===== src/rtl/jups_fetch_pc.sv =====
`default_nettype none
// ============================================================================
// Module      : jups_fetch_pc
// Description : Program counter and front-end stall logic for the JupsCore
//               single-cycle datapath. Holds the instruction address, selects
//               the next PC from the control-unit strobes, and turns the raw
//               board push-button into a synchronised single-cycle press pulse.
//
// Ports
//   Clock        in   1         core clock, rising edge
//   Reset        in   1         asynchronous active-low reset
//   ButtonRaw    in   1         raw push-button, asynchronous, active-high
//   Halt         in   1         hold PC (highest priority)
//   Jump         in   1         absolute jump to Target (also set for jal)
//   Jal          in   1         jump-and-link; affects only the link path
//   Jr           in   1         jump to RegTarget
//   branch       in   1         conditional branch, taken when Zero is high
//   Zero         in   1         ALU equality flag
//   Target       in   PC_WIDTH  immediate jump/branch target
//   RegTarget    in   PC_WIDTH  register value for jr
//   PC           out  PC_WIDTH  current instruction address (registered)
//   LinkAddr     out  PC_WIDTH  PC+1, combinational, modulo 2^PC_WIDTH
//   ButtonPulse  out  1         one-cycle press pulse (control-unit Button)
//   Halted       out  1         Halt value sampled at the previous edge
//
// Configuration
//   JUPS_DEBOUNCE_EN  defined   : ARM/HELD counter FSM with DEB_CYCLES
//                     undefined : no counter, behaves as DEB_CYCLES = 1
//
// Revision    : 1.0 - initial release
// ============================================================================

module jups_fetch_pc #(
    parameter int          PC_WIDTH   = 10,
    parameter int unsigned RESET_PC   = 0,
    parameter int          DEB_CYCLES = 16
) (
    input  logic                Clock,
    input  logic                Reset,
    input  logic                ButtonRaw,
    input  logic                Halt,
    input  logic                Jump,
    input  logic                Jal,
    input  logic                Jr,
    input  logic                branch,
    input  logic                Zero,
    input  logic [PC_WIDTH-1:0] Target,
    input  logic [PC_WIDTH-1:0] RegTarget,
    output logic [PC_WIDTH-1:0] PC,
    output logic [PC_WIDTH-1:0] LinkAddr,
    output logic                ButtonPulse,
    output logic                Halted
);

    localparam logic [PC_WIDTH-1:0] c_RESET_PC = PC_WIDTH'(RESET_PC);

    localparam logic [1:0] c_ST_IDLE = 2'd0;
    localparam logic [1:0] c_ST_HELD = 2'd2;

    // ------------------------------------------------------------------------
    // Program counter
    // ------------------------------------------------------------------------
    logic [PC_WIDTH-1:0] r_pc;
    logic [PC_WIDTH-1:0] w_pc_inc;
    logic [PC_WIDTH-1:0] w_pc_next;
    logic                r_halted;

    // Jal selects the return-register write elsewhere; the PC source is Jump.
    logic w_unused_jal;
    assign w_unused_jal = Jal;

    assign w_pc_inc = r_pc + PC_WIDTH'(1);

    always_comb begin
        w_pc_next = w_pc_inc;
        if (Halt) begin
            w_pc_next = r_pc;
        end else if (Jr) begin
            w_pc_next = RegTarget;
        end else if (Jump) begin
            w_pc_next = Target;
        end else if (branch && Zero) begin
            w_pc_next = Target;
        end
    end

    always_ff @(posedge Clock or negedge Reset) begin
        if (!Reset) begin
            r_pc     <= c_RESET_PC;
            r_halted <= 1'b0;
        end else begin
            r_pc     <= w_pc_next;
            r_halted <= Halt;
        end
    end

    assign PC       = r_pc;
    assign LinkAddr = w_pc_inc;
    assign Halted   = r_halted;

    // ------------------------------------------------------------------------
    // Button synchroniser
    // ------------------------------------------------------------------------
    logic r_sync1;
    logic r_sync2;

    always_ff @(posedge Clock or negedge Reset) begin
        if (!Reset) begin
            r_sync1 <= 1'b0;
            r_sync2 <= 1'b0;
        end else begin
            r_sync1 <= ButtonRaw;
            r_sync2 <= r_sync1;
        end
    end

    // ------------------------------------------------------------------------
    // Press detector
    // ------------------------------------------------------------------------
    logic [1:0] r_state;
    logic       r_pulse;

`ifdef JUPS_DEBOUNCE_EN
    localparam logic [1:0] c_ST_ARM = 2'd1;
    localparam int c_CNT_W = (DEB_CYCLES > 2) ? $clog2(DEB_CYCLES) : 1;
    // The IDLE edge that first sees s2 high is the first stable sample, so
    // ARM needs DEB_CYCLES-1 further samples: it fires when the count that
    // started at zero on entry has reached DEB_CYCLES-2.
    localparam logic [c_CNT_W-1:0] c_ARM_LAST  = c_CNT_W'(DEB_CYCLES - 2);
    // HELD clears the count on entry and needs DEB_CYCLES low samples.
    localparam logic [c_CNT_W-1:0] c_HELD_LAST = c_CNT_W'(DEB_CYCLES - 1);

    logic [c_CNT_W-1:0] r_cnt;

    always_ff @(posedge Clock or negedge Reset) begin
        if (!Reset) begin
            r_state <= c_ST_IDLE;
            r_cnt   <= '0;
            r_pulse <= 1'b0;
        end else begin
            r_pulse <= 1'b0;
            case (r_state)
                c_ST_IDLE: begin
                    if (r_sync2) begin
                        r_state <= c_ST_ARM;
                        r_cnt   <= '0;
                    end
                end
                c_ST_ARM: begin
                    if (!r_sync2) begin
                        r_state <= c_ST_IDLE;
                        r_cnt   <= '0;
                    end else if (r_cnt == c_ARM_LAST) begin
                        r_state <= c_ST_HELD;
                        r_cnt   <= '0;
                        r_pulse <= 1'b1;
                    end else begin
                        r_cnt <= r_cnt + c_CNT_W'(1);
                    end
                end
                c_ST_HELD: begin
                    if (r_sync2) begin
                        r_cnt <= '0;
                    end else if (r_cnt == c_HELD_LAST) begin
                        r_state <= c_ST_IDLE;
                        r_cnt   <= '0;
                    end else begin
                        r_cnt <= r_cnt + c_CNT_W'(1);
                    end
                end
                default: begin
                    r_state <= c_ST_IDLE;
                    r_cnt   <= '0;
                end
            endcase
        end
    end
`else
    // Without the counter the threshold is effectively one cycle.
    localparam int c_unused_deb_cycles = DEB_CYCLES;

    always_ff @(posedge Clock or negedge Reset) begin
        if (!Reset) begin
            r_state <= c_ST_IDLE;
            r_pulse <= 1'b0;
        end else begin
            r_pulse <= 1'b0;
            case (r_state)
                c_ST_IDLE: begin
                    if (r_sync2) begin
                        r_state <= c_ST_HELD;
                        r_pulse <= 1'b1;
                    end
                end
                c_ST_HELD: begin
                    if (!r_sync2) begin
                        r_state <= c_ST_IDLE;
                    end
                end
                default: begin
                    r_state <= c_ST_IDLE;
                end
            endcase
        end
    end
`endif

    assign ButtonPulse = r_pulse;

endmodule

`default_nettype wire


===== config.mk =====
export PLATFORM = asap7
export DESIGN_NAME = jups_fetch_pc
export DESIGN_NICKNAME = d
export VERILOG_FILES = /design/src/rtl/jups_fetch_pc.sv
export SDC_FILE = /design/constraint.sdc
export NUM_CORES = 1
export LEC_CHECK = 0
export ABC_AREA = 1
export BUFFER_PORTS_ARGS = -buffer_cell BUFx2_ASAP7_75t_R
export CAP_MARGIN = 25
export CORE_ASPECT_RATIO = 1.4
export CORE_MARGIN = 1
export CORE_UTILIZATION = 53
export CORNER = TC
export CTS_BUF_LIST = BUFx16f_ASAP7_75t_R
export DETAILED_ROUTE_END_ITERATION = 10
export PLACE_DENSITY = 0.95
export SLEW_MARGIN = 10
export SYNTH_ARGS = -nofsm -noshare
export SYNTH_HDL_FRONTEND = slang
export SYNTH_SLANG_ARGS = --single-unit

===== constraint.sdc =====
# times in ps, capacitances in fF
create_clock -name Clock -period 650 [get_ports Clock]
set_input_delay 32.5 -clock Clock [delete_from_list [all_inputs] [get_ports Clock]]
set_output_delay 32.5 -clock Clock [all_outputs]
set_load 1 [all_outputs]

===== asap7_excerpts/config.mk =====
# From asap7/config.mk (excerpt)
# The design's config.mk overrides what is set with ?=.
export DONT_USE_CELLS          = *x1p*_ASAP7* *xp*_ASAP7*
export DONT_USE_CELLS          += SDF* ICG*
export PLACE_DENSITY ?= 0.60
export MIN_ROUTING_LAYER       ?= M2
export MIN_CLK_ROUTING_LAYER   ?= M4
export MAX_ROUTING_LAYER       ?= M7

===== asap7_excerpts/tech.lef =====
# From asap7/lef/asap7_tech_1x_201209.lef (excerpt)
LAYER M2
  TYPE ROUTING ;
  DIRECTION HORIZONTAL ;
  WIDTH 0.018 ;
  PITCH 0.045 0.036 ;
END M2
LAYER M3
  TYPE ROUTING ;
  DIRECTION VERTICAL ;
  PITCH 0.036 ;
  WIDTH 0.018 ;
END M3
LAYER M4
  TYPE ROUTING ;
  DIRECTION HORIZONTAL ;
  PITCH 0.048 ;
  WIDTH 0.024 ;
END M4
LAYER M5
  TYPE ROUTING ;
  DIRECTION VERTICAL ;
  PITCH 0.048 ;
  WIDTH 0.024 ;
END M5
LAYER M6
  TYPE ROUTING ;
  DIRECTION HORIZONTAL ;
  PITCH 0.064 ;
  WIDTH 0.032 ;
END M6
LAYER M7
  TYPE ROUTING ;
  DIRECTION VERTICAL ;
  PITCH 0.064 ;
  WIDTH 0.032 ;
  TYPE ROUTING ;
  DIRECTION VERTICAL ;
END M7
# From asap7/lef/asap7sc7p5t_28_R_1x_220121a.lef (excerpt)
SITE asap7sc7p5t
  CLASS CORE ;
  SIZE 0.054 BY 0.270 ;
END asap7sc7p5t

===== asap7_excerpts/setRC.tcl =====
# From asap7/setRC.tcl (excerpt)
# Resistance in kohm and capacitance in fF, per um of wire. Final timing uses extracted values instead.
set_layer_rc -layer M2 -resistance 4.62311E-02 -capacitance 1.84542E-01
set_layer_rc -layer M3 -resistance 3.63251E-02 -capacitance 1.53955E-01
set_layer_rc -layer M4 -resistance 2.03083E-02 -capacitance 1.89434E-01
set_layer_rc -layer M5 -resistance 1.93005E-02 -capacitance 1.71593E-01
set_layer_rc -layer M6 -resistance 1.18619E-02 -capacitance 1.76146E-01
set_layer_rc -layer M7 -resistance 1.25311E-02 -capacitance 1.47030E-01
set_wire_rc -signal -resistance 3.23151E-02 -capacitance 1.73323E-01
set_wire_rc -clock -resistance 5.13971E-02 -capacitance 1.44549E-01

===== asap7_excerpts/cells.lib =====
/* Excerpt of the cell library that the flow read, with its values unchanged. Cells: for some kinds
   of gate, the type with the most total area after synthesis of run 1. Some cells of the worst
   setup path after synthesis of run 1 are included. Delay tables are given for some arcs of that
   path. Where several tables fit an arc's edges, the slowest sets its delay; tables that set no
   delay on this path are left out. Further tables are examples, with their first few index points
   only. All files have the units and conditions of the first. Other cells, attributes and tables
   are omitted. */
/* asap7/lib/NLDM/asap7sc7p5t_AO_RVT_TT_nldm_211120.lib.gz */
library (asap7sc7p5t_AO_RVT_TT_nldm_211120) {
  delay_model : table_lookup;
  capacitive_load_unit (1,ff);
  leakage_power_unit : "1pW";
  time_unit : "1ps";
  voltage_unit : "1V";
  nom_temperature : 25;
  nom_voltage : 0.7;
  operating_conditions (PVT_0P7V_25C) {
    process : 1;
    temperature : 25;
    voltage : 0.7;
  }
  power_lut_template (power_template_7x7_x1) {
    variable_1 : input_transition_time;
    variable_2 : total_output_net_capacitance;
  }
  cell (AOI21x1_ASAP7_75t_R) {
    area : 0.11664;
    leakage_power () {
      value : 126.959;
    }
    pin (Y) {
      direction : output;
      function : "(!A1 * !B) + (!A2 * !B)";
      internal_power () {
        related_pin : "B";
        when : "(!A1 * !A2)";
        rise_power (power_template_7x7_x1) {
          index_1 ("5, 10, 20");
          index_2 ("0.36, 0.72, 1.44");
          values ( \
            "0.253657, 0.257604, 0.26242", \
            "0.247912, 0.252821, 0.257262", \
            "0.24765, 0.247589, 0.24913" \
          );
        }
      }
    }
    pin (A1) {
      direction : input;
      capacitance : 1.11252;
      rise_capacitance : 1.09883;
      fall_capacitance : 1.11252;
    }
    pin (A2) {
      direction : input;
      capacitance : 0.963289;
      rise_capacitance : 0.963289;
      fall_capacitance : 0.962465;
    }
    pin (B) {
      direction : input;
      capacitance : 1.13437;
      rise_capacitance : 1.13437;
      fall_capacitance : 1.1324;
    }
  }
}
/* asap7/lib/NLDM/asap7sc7p5t_OA_RVT_TT_nldm_211120.lib.gz */
library (asap7sc7p5t_OA_RVT_TT_nldm_211120) {
  lu_table_template (delay_template_7x7_x1) {
    variable_1 : input_net_transition;
    variable_2 : total_output_net_capacitance;
  }
  cell (OAI21x1_ASAP7_75t_R) {
    area : 0.11664;
    leakage_power () {
      value : 140.085;
    }
    pin (Y) {
      direction : output;
      function : "(!A1 * !A2) + (!B)";
      timing () {
        related_pin : "A2";
        timing_sense : negative_unate;
        timing_type : combinational;
        cell_fall (delay_template_7x7_x1) {
          index_1 ("5, 10, 20, 40, 80, 160, 320");
          index_2 ("0.72, 1.44, 2.88, 5.76, 11.52, 23.04, 46.08");
          values ( \
            "7.93771, 10.0274, 14.1564, 22.3488, 38.6922, 71.3622, 136.674", \
            "9.15038, 11.2579, 15.4091, 23.6117, 39.9646, 72.624, 137.934", \
            "11.1191, 13.4981, 17.8524, 26.0543, 42.4635, 75.1129, 140.378", \
            "14.0621, 16.9359, 21.9755, 30.9006, 47.2554, 79.7916, 145.194", \
            "17.9028, 21.7487, 28.0838, 38.6772, 56.7831, 89.4328, 155.082", \
            "22.6691, 27.8013, 36.4449, 50.1675, 72.1214, 108.749, 174.267", \
            "28.2211, 35.3071, 47.0391, 65.5644, 94.2023, 138.655, 212.516" \
          );
        }
      }
    }
    pin (A1) {
      direction : input;
      capacitance : 1.1124;
      rise_capacitance : 1.1124;
      fall_capacitance : 1.09705;
    }
    pin (A2) {
      direction : input;
      capacitance : 0.952497;
      rise_capacitance : 0.952497;
      fall_capacitance : 0.952422;
    }
    pin (B) {
      direction : input;
      capacitance : 1.25069;
      rise_capacitance : 1.24855;
      fall_capacitance : 1.25069;
    }
  }
}
/* asap7/lib/NLDM/asap7sc7p5t_SEQ_RVT_TT_nldm_220123.lib */
library (asap7sc7p5t_SEQ_RVT_TT_nldm_220123) {
  power_lut_template (passive_power_template_7x1) {
    variable_1 : input_transition_time;
  }
  cell (DFFASRHQNx1_ASAP7_75t_R) {
    area : 0.37908;
    leakage_power () {
      value : 288.555;
    }
    pin (QN) {
      direction : output;
      function : "IQN";
    }
    pin (CLK) {
      direction : input;
      capacitance : 0.462899;
      rise_capacitance : 0.462899;
      fall_capacitance : 0.461096;
      internal_power () {
        when : "(!D * !RESETN * !SETN * !QN)";
        rise_power (passive_power_template_7x1) {
          index_1 ("5, 10");
          values ( \
            "0.267014, 0.264108" \
          );
        }
      }
    }
    pin (D) {
      direction : input;
      capacitance : 0.561679;
      rise_capacitance : 0.561679;
      fall_capacitance : 0.558755;
    }
    pin (RESETN) {
      direction : input;
      capacitance : 0.73979;
      rise_capacitance : 0.73979;
      fall_capacitance : 0.737324;
    }
    pin (SETN) {
      direction : input;
      capacitance : 1.07945;
      rise_capacitance : 1.07724;
      fall_capacitance : 1.07945;
    }
    ff (IQN,IQNN) {
      clear : "!SETN";
      clocked_on : "CLK";
      next_state : "!D";
      preset : "!RESETN";
    }
  }
}
/* asap7/lib/NLDM/asap7sc7p5t_SIMPLE_RVT_TT_nldm_211120.lib.gz */
library (asap7sc7p5t_SIMPLE_RVT_TT_nldm_211120) {
  lu_table_template (delay_template_7x7_x1) {
    variable_1 : input_net_transition;
    variable_2 : total_output_net_capacitance;
  }
  cell (NOR2x2_ASAP7_75t_R) {
    area : 0.1458;
    leakage_power () {
      value : 164.126;
    }
    pin (Y) {
      direction : output;
      function : "(!A * !B)";
    }
    pin (A) {
      direction : input;
      capacitance : 1.93079;
      rise_capacitance : 1.86264;
      fall_capacitance : 1.93079;
    }
    pin (B) {
      direction : input;
      capacitance : 2.05083;
      rise_capacitance : 2.05083;
      fall_capacitance : 2.04352;
    }
  }
  cell (XOR2x2_ASAP7_75t_R) {
    area : 0.16038;
    pin (Y) {
      direction : output;
      function : "(A * !B) + (!A * B)";
      timing () {
        related_pin : "A";
        timing_sense : negative_unate;
        timing_type : combinational;
        when : "B";
        cell_rise (delay_template_7x7_x1) {
          index_1 ("5, 10, 20, 40, 80, 160, 320");
          index_2 ("1.44, 2.88, 5.76, 11.52, 23.04, 46.08, 92.16");
          values ( \
            "32.1664, 35.9781, 42.4961, 54.3811, 77.389, 123.055, 214.219", \
            "33.7981, 37.603, 44.1245, 56.008, 79.0165, 124.686, 215.851", \
            "37.0541, 40.8184, 47.3287, 59.2474, 82.2672, 127.932, 219.091", \
            "42.2355, 46.0374, 52.5525, 64.4496, 87.4534, 133.127, 224.293", \
            "49.7168, 53.4988, 60.0022, 71.8853, 94.9062, 140.581, 231.742", \
            "60.4818, 64.2792, 70.7983, 82.6947, 105.759, 151.316, 242.581", \
            "75.8531, 79.6903, 86.2592, 98.2232, 121.258, 166.924, 257.978" \
          );
        }
      }
    }
    pin (A) {
      direction : input;
      capacitance : 0.920837;
      rise_capacitance : 0.839147;
      fall_capacitance : 0.920837;
    }
    pin (B) {
      direction : input;
      capacitance : 0.972031;
      rise_capacitance : 0.972031;
      fall_capacitance : 0.964337;
    }
  }
}

# The excerpt's cells in the synthesized netlist of run 1
[synth_cell_usage]
columns = ["lib_cell", "n", "total_area_um2"]
rows = [
  ["DFFASRHQNx1", 15, 5.686],
  ["AOI21x1", 15, 1.750],
  ["OAI21x1", 10, 1.166],
  ["NOR2x2", 6, 0.875],
  ["XOR2x2", 5, 0.802],
  ["other types (19)", 66, 5.832],
  ["all cells", 117, 16.111],
]

# Cell delays on the worst setup path before layout of run 1
# OpenSTA, ideal clock, no wires.
[synth_launch]
path_kind = "reg-to-reg"
launch_clk_at_ps = 0.0
[synth_path_arcs]
columns = ["lib_cell", "pins", "edge_in_out", "in_slew_ps", "output_load_fF", "cell_delay_ps"]
rows = [
  ["DFFASRHQNx1", "CLK to QN", "rise to rise", 0.0, 6.11, 78.9],
  ["NOR2x2", "A to Y", "rise to fall", 66.1, 5.96, 34.8],
  ["NAND2x2", "A to Y", "fall to rise", 37.6, 5.42, 30.4],
  ["NOR2x2", "B to Y", "rise to fall", 35.6, 1.88, 15.9],
  ["XOR2x2", "A to Y", "fall to rise", 15.9, 1.95, 37.1],
  ["OAI21x1", "A2 to Y", "rise to fall", 15.1, 0.96, 10.9],
  ["AOI21x1", "A2 to Y", "fall to rise", 13.7, 0.56, 11.9],
]
[synth_path_end]
arrival_time_ps = 219.8
required_ps = 627.9
slack_ps = 408.1

==> flow_summary_export.csv, run 1 <==
group,metric,value,unit
route,drt-total-wl,375,microns
synth,synth_area_per_cell,0.138,sq um
critical_path,crit_top_cell,"NOR2x2",
timing,tightest_slew,100,ps
clock_network,cts_tree,"built",
timing,slew_viol_final,0,
critical_path,slowest_delay,83,ps
clock_network,cts-htree-levels,1,
cells_and_area,area_delta_synth_final,38.2,%
power_and_ir_drop,total_power,0.000107,W
global_routing,track_usage,0.0870,
cells_and_area,final_cells,225,
clock_network,cts_buffer_depth,2,
synth,synth_warnings,1,
synth,ys_ff_latch,15,
floorplan,core,28.5,sq um
floorplan,start_util,0.565,
critical_path,cp.required,618,ps
global_routing,grt-ovfl-total,0,
route,dr.pass1.iters,2,
cells_and_area,final_common_cell,"BUFx2",
synth,synthTopCellsByArea,"DFFASRHQNx1 (35%), AOI21x1 (11%), OAI21x1 (7.2%), OA21x2 (6.3%), NOR2x2 (5.4%)",
timing,fin_crit_sh,0.459,
synth,synthFlopType,"DFFASRHQNx1",
global_routing,grt_pass1_wl,601,microns
critical_path,arrival,266,ps
placement,place_ws,391,ps
synth,synth_async_sr_flop_share,1.00,
placement,dp.cells,221,
clock_network,clockRootBuffer,"BUFx16f",
route,drt_iter0_drc,3,
route,ant_nets,0,
route,dr_total_vias,1290,
timing,fmax,3350,MHz
power_and_ir_drop,leakage,14.6,nW
synth,netlist_instances,117,
route,wl_m4,39,microns
clock_network,cts_made_buffers,3,
worst_hold_path,worstHoldStart,"ButtonRaw",
critical_path,path_cells,"NOR2x2, NAND2x2, NOR2x2, AOI21x1, NOR2x1, BUFx2",
route,drc,0,
critical_path,critPathLaunch,"PC[0]$_DFFE_PN0N_",
floorplan,io_pins,51,
floorplan,die_h,8.52,microns
critical_path,crit_buf_inv,1,
synth,netlist_area,16.1,sq um
cells_and_area,nets,209,
placement,port_buffers,49,
synth,synth_seq_area_share,0.353,
timing,rsz0062_at_grt,"no",
outcome,status,"finished, final reports clean",
worst_hold_path,min_path_type,"in -> reg",
clock_network,clk_latency,35,ps
timing,setup_viol,0,
cells_and_area,drive_gt1_frac,0.486,
critical_path,slowest_stage,"DFFASRHQNx1",
floorplan,rows,23,
route,viasPerCell,5.73,
power_and_ir_drop,ir_drop,0.00356,V
placement,dp_hpwl,303,microns
global_routing,grt_pass1_vias,1342,
placement,gp_congestion,0.493,
critical_path,cpLargestDelayFamily,"simple AND/OR/NAND/NOR gates",
critical_path,worstPathMaxFanout,6,
critical_path,r2r-start,"PC[0]$_DFFE_PN0N_",
clock_network,clk_pin_slew,9,ps
route,wl_m2,105,microns
route,wl_per_cell,1.67,microns
run,maxCapViolations,0,
synth,yosys.area.top_type,"DFFASRHQNx1",
global_routing,grt_max_degree,20,
timing,clock_skew,1.11,ps
synth,synthDistinctLibCells,24,
timing,hold_viol_final,0,
timing,setup-tns-final,0,ps
route,wl_m3,199,microns
critical_path,cp-end-kind,"output pin",
cells_and_area,n_fill_cell,146,
timing,maxSlewHeadroom,0.687,
clock_network,post-cts-setup-buffers,0,
timing,period_minus_slack,298,ps
clock_network,cts_sinks,15,
synth,yosysTopAreaCellShare,0.353,
floorplan,die_area,56.8,sq um
floorplan,die_w,6.66,microns
cells_and_area,fin_util,0.781,
timing,setup_ws,352,ps
cells_and_area,layout_common_cells,"BUFx2 (49), INVx1 (17), DFFASRHQNx1 (15), TIEHIx1 (15), AOI21x1 (15)",
clock_network,cts_hold_buf,0,
cells_and_area,antenna_cells,0,
critical_path,start_kind,"flip-flop",
critical_path,crit_type,"reg -> out",
power_and_ir_drop,power_density,4800,nW/um^2
clock_network,ctsResizeCount,0,
==> per-stage QoR <==
| step | hold slack, ps | area (sq um) |
|---|---|---|
| finish | 0.398 | 22.3 |
| global route | 0.225 | 22.3 |
| global placement | 38.0 | 21.3 |
| floorplan | 11.3 | 16.7 |
| detailed placement | 38.5 | 21.3 |
| CTS | 0.141 | 22.3 |
==> worst register-to-register path: stages (launching register included) <==
cell and delay, ps:
DFFASRHQNx1 83, NOR2x2 37, NAND2x2 33, NOR2x2 18, XOR2x2 38, OAI21x1 11
AOI21x1 13
==> kinds of logic (layout without fill, tap and decap cells) <==
group,Yosys count,in the layout,share of synthesized area
XOR/XNOR,5,5,0.0498
flip-flops,15,15,0.353
AO/OA/AOI/OAI,43,43,0.314
other,1,15,0.00271
AND/OR/NAND/NOR,27,27,0.194
buffers and inverters,26,74,0.0869
==> layer usage <==
| metal | vias up | share of wire | global-route usage |
|---|---|---|---|
| M1 | 485 | - | - |
| M2 | 694 | 0.28 | 0.151 |
| M3 | 79 | 0.53 | 0.189 |
| M4 | 32 | 0.10 | 0.0388 |
| M5 | 0 | 0.077 | 0.0452 |
| M6 | 0 | 0 | 0 |
| M7 | - | 0 | 0 |
==> cell usage after synthesis (2+ instances only) <==
master and count:
DFFASRHQNx1 15, NOR2x1 7, INVx2 3, AND2x2 7, BUFx2 4, AOI22x1 4
OA21x2 10, OAI21x1 10, INVx3 2, INVx1 16, XOR2x2 5, NAND2x1 3
AOI21x1 15, NOR2x2 6
==> cell type report <==
type	instances	area (sq um)	area share
Sequential cell	15	5.69	0.255
Inverter	21	1.02	0.0458
Clock inverter	1	0.0437	0.00196
Clock buffer	3	0.962	0.0432
Tap cell	46	1.34	0.0602
Multi-Input combinational cell	75	8.98	0.403
Timing Repair Buffer	49	3.57	0.160
Tie cell	15	0.656	0.0295
==> worst paths after layout <==
path,to,slack [ps],cells past startpoint
min,r_sync1$_DFF_PN0_,0.4,1
min reg2reg,r_sync2$_DFF_PN0_,50,1
max reg2reg,PC[6]$_DFFE_PN0N_,397,6
min in group asynchronous,r_sync2$_DFF_PN0_,4,1
max,LinkAddr[9],352,6
max in group asynchronous,PC[0]$_DFFE_PN0N_,630,1
==> state kept, by name, indices dropped and copies added (netlist names) <==
name         flops
ButtonPulse      1
r_state          1
Halted           1
r_sync2          1
PC              10
r_sync1          1
==> power breakdown <==
part | internal, W | total [W] | switching, W
clock network | 0.0000321 | 0.0000436 | 0.0000114
registers | 0.0000258 | 0.0000296 | 0.00000373
logic | 0.0000155 | 0.0000338 | 0.0000183
total | 0.0000735 | 0.000107 | 0.0000334
Note: power is estimated with default switching activity, not from simulation.
==> inputs of run 2 (changes only) <==
- CORE_UTILIZATION: 53 -> 49
- PLACE_DENSITY: 0.95 -> 0.9
- clock period: 650 -> 290 ps (I/O delays scaled with it)
==> run 2 against run 1 <==
Against the previous run:
- register-to-register slack got worse by 340 ps
- global-route usage down 1.0 points
- final cell count increased by 2.7%
- largest cell class unchanged
- critical endpoint unchanged
- critical path depth unchanged
- critical path type unchanged
- largest power group unchanged
==> flow_summary_export.csv, run 2 (synthesis results as in run 1) <==
group,metric,value,unit
outcome,status,"finished, final reports clean",
cells_and_area,nets,213,
clock_network,ctsResizeCount,0,
cells_and_area,stdcell_area,22.6,sq um
critical_path,reg2reg_to,"PC[6]$_DFFE_PN0N_",
critical_path,cp.required,276,ps
floorplan,start_util,0.517,
global_routing,grt-ovfl-total,0,
clock_network,cts-htree-levels,1,
critical_path,worstPathMaxFanout,4,
power_and_ir_drop,ir_drop,0.00568,V
global_routing,grt_pass1_wl,597,microns
critical_path,arrival,243,ps
placement,postPlaceCellArea,21.4,sq um
route,wl_m3,181,microns
critical_path,start_kind,"flip-flop",
worst_hold_path,min_path_type,"in -> async",
critical_path,crit_type,"reg -> out",
timing,setup_ws,32.3,ps
cells_and_area,n_fill_cell,189,
cells_and_area,area_delta_synth_final,40.5,%
timing,setup_viol,0,
route,drt-total-wl,357,microns
timing,clock_skew,1.49,ps
clock_network,post-cts-setup-buffers,0,
clock_network,cts_hold_buf,3,
cells_and_area,drive_gt1_frac,0.503,
critical_path,cp-end-kind,"output pin",
timing,rsz0062_at_grt,"no",
timing,slew_viol_final,0,
global_routing,track_usage,0.0766,
clock_network,cts_tree,"built",
route,dr_total_vias,1291,
clock_network,clk_latency,36,ps
clock_network,clk_pin_slew,9,ps
cells_and_area,final_common_cell,"BUFx2",
timing,fmax,3880,MHz
placement,place_ws,57.5,ps
route,dr.pass1.iters,3,
floorplan,die_area,60.1,sq um
floorplan,core,31.1,sq um
cells_and_area,antenna_cells,0,
cells_and_area,largest_reg_flops,10,
clock_network,cts_made_buffers,3,
clock_network,cts_buffer_depth,2,
floorplan,die_w,6.85,microns
global_routing,grt_pass1_vias,1355,
timing,hold_slack,0.892,ps
clock_network,cts_sinks,15,
run,maxCapViolations,0,
power_and_ir_drop,leakage,15.0,nW
placement,gp_congestion,0.522,
cells_and_area,layout_common_cells,"BUFx2 (52), INVx1 (16), DFFASRHQNx1 (15), TIEHIx1 (15), AOI21x1 (15)",
route,drc,0,
route,drt_iter0_drc,14,
timing,tightest_slew,101,ps
route,wl_m4,35,microns
placement,dp_hpwl,296,microns
timing,maxSlewHeadroom,0.685,
global_routing,grt_max_degree,20,
timing,hold_viol_final,0,
critical_path,reg2regPathDepth,6,
power_and_ir_drop,power_density,10700,nW/um^2
floorplan,die_h,8.78,microns
route,wl_m2,118,microns
placement,port_buffers,49,
critical_path,r2r-start,"PC[1]$_DFFE_PN0N_",
timing,fin_crit_sh,0.889,
route,wl_per_cell,1.55,microns
clock_network,clockRootBuffer,"BUFx16f",
timing,period_minus_slack,258,ps
route,viasPerCell,5.59,
route,ant_nets,0,
critical_path,r2r_setup_slack,58,ps
floorplan,rows,24,
timing,setup-tns-final,0,ps
floorplan,io_pins,51,
-- run 2: changes by cell type in the layout (fill, tap and decap cells not counted) --
cell,change
BUFx2,+3
BUFx3,+1
INVx1,-1
INVx2,+1
-- run 2: power breakdown --
part           switching [W]  internal [W]  leakage [nW]
Sequential        0.00000757     0.0000579          2.72
Combinational      0.0000418     0.0000359          10.7
Clock              0.0000264     0.0000724          1.59
Total              0.0000757      0.000166          15.0
-- run 2: worst max-delay path by stage --
| stage | end | from | cells after the start |
|---|---|---|---|
| floorplan | PC[6]$_DFFE_PN0N_ | PC[0]$_DFFE_PN0N_ | 6 |
| global placement | PC[6]$_DFFE_PN0N_ | PC[1]$_DFFE_PN0N_ | 6 |
| detailed placement | PC[6]$_DFFE_PN0N_ | PC[1]$_DFFE_PN0N_ | 6 |
| CTS | LinkAddr[9] | PC[1]$_DFFE_PN0N_ | 6 |
| global route | LinkAddr[8] | PC[1]$_DFFE_PN0N_ | 6 |
| finish | LinkAddr[9] | PC[1]$_DFFE_PN0N_ | 6 |
-- run 2: area by class of cell --
| type | instances | area (sq um) | share of cell area |
|---|---|---|---|
| Multi-Input combinational cell | 75 | 8.98 | 0.397 |
| Timing Repair Buffer | 53 | 3.88 | 0.171 |
| Clock inverter | 1 | 0.0583 | 0.00258 |
| Tie cell | 15 | 0.656 | 0.0290 |
| Inverter | 21 | 1.02 | 0.0451 |
| Clock buffer | 3 | 0.962 | 0.0425 |
| Tap cell | 48 | 1.40 | 0.0618 |
| Sequential cell | 15 | 5.69 | 0.251 |
-- run 2: critical path: stages (launching register included) --
cell	delay, ps
DFFASRHQNx1	72
NOR2x2	30
NAND2x2	30
NOR2x2	17
AOI21x1	21
NOR2x1	15
BUFx2	21
-- run 2: routing by layer --
layer | vias to the layer above | part of all wire | track usage
M4 | 22 | 0.098 | 0.0331
M6 | 0 | 0 | 0
M3 | 86 | 0.51 | 0.160
M5 | 0 | 0.062 | 0.0359
M1 | 492 | - | -
M7 | - | 0 | 0
M2 | 691 | 0.33 | 0.144
-- run 2: metrics by stage --
stage	util	cells	total power, W
detailed placement	0.687	224	0.000143
finish	0.727	231	0.000242
global route	0.727	231	0.000248
global placement	0.687	224	0.000142
CTS	0.727	231	0.000243
floorplan	-	131	0.000117
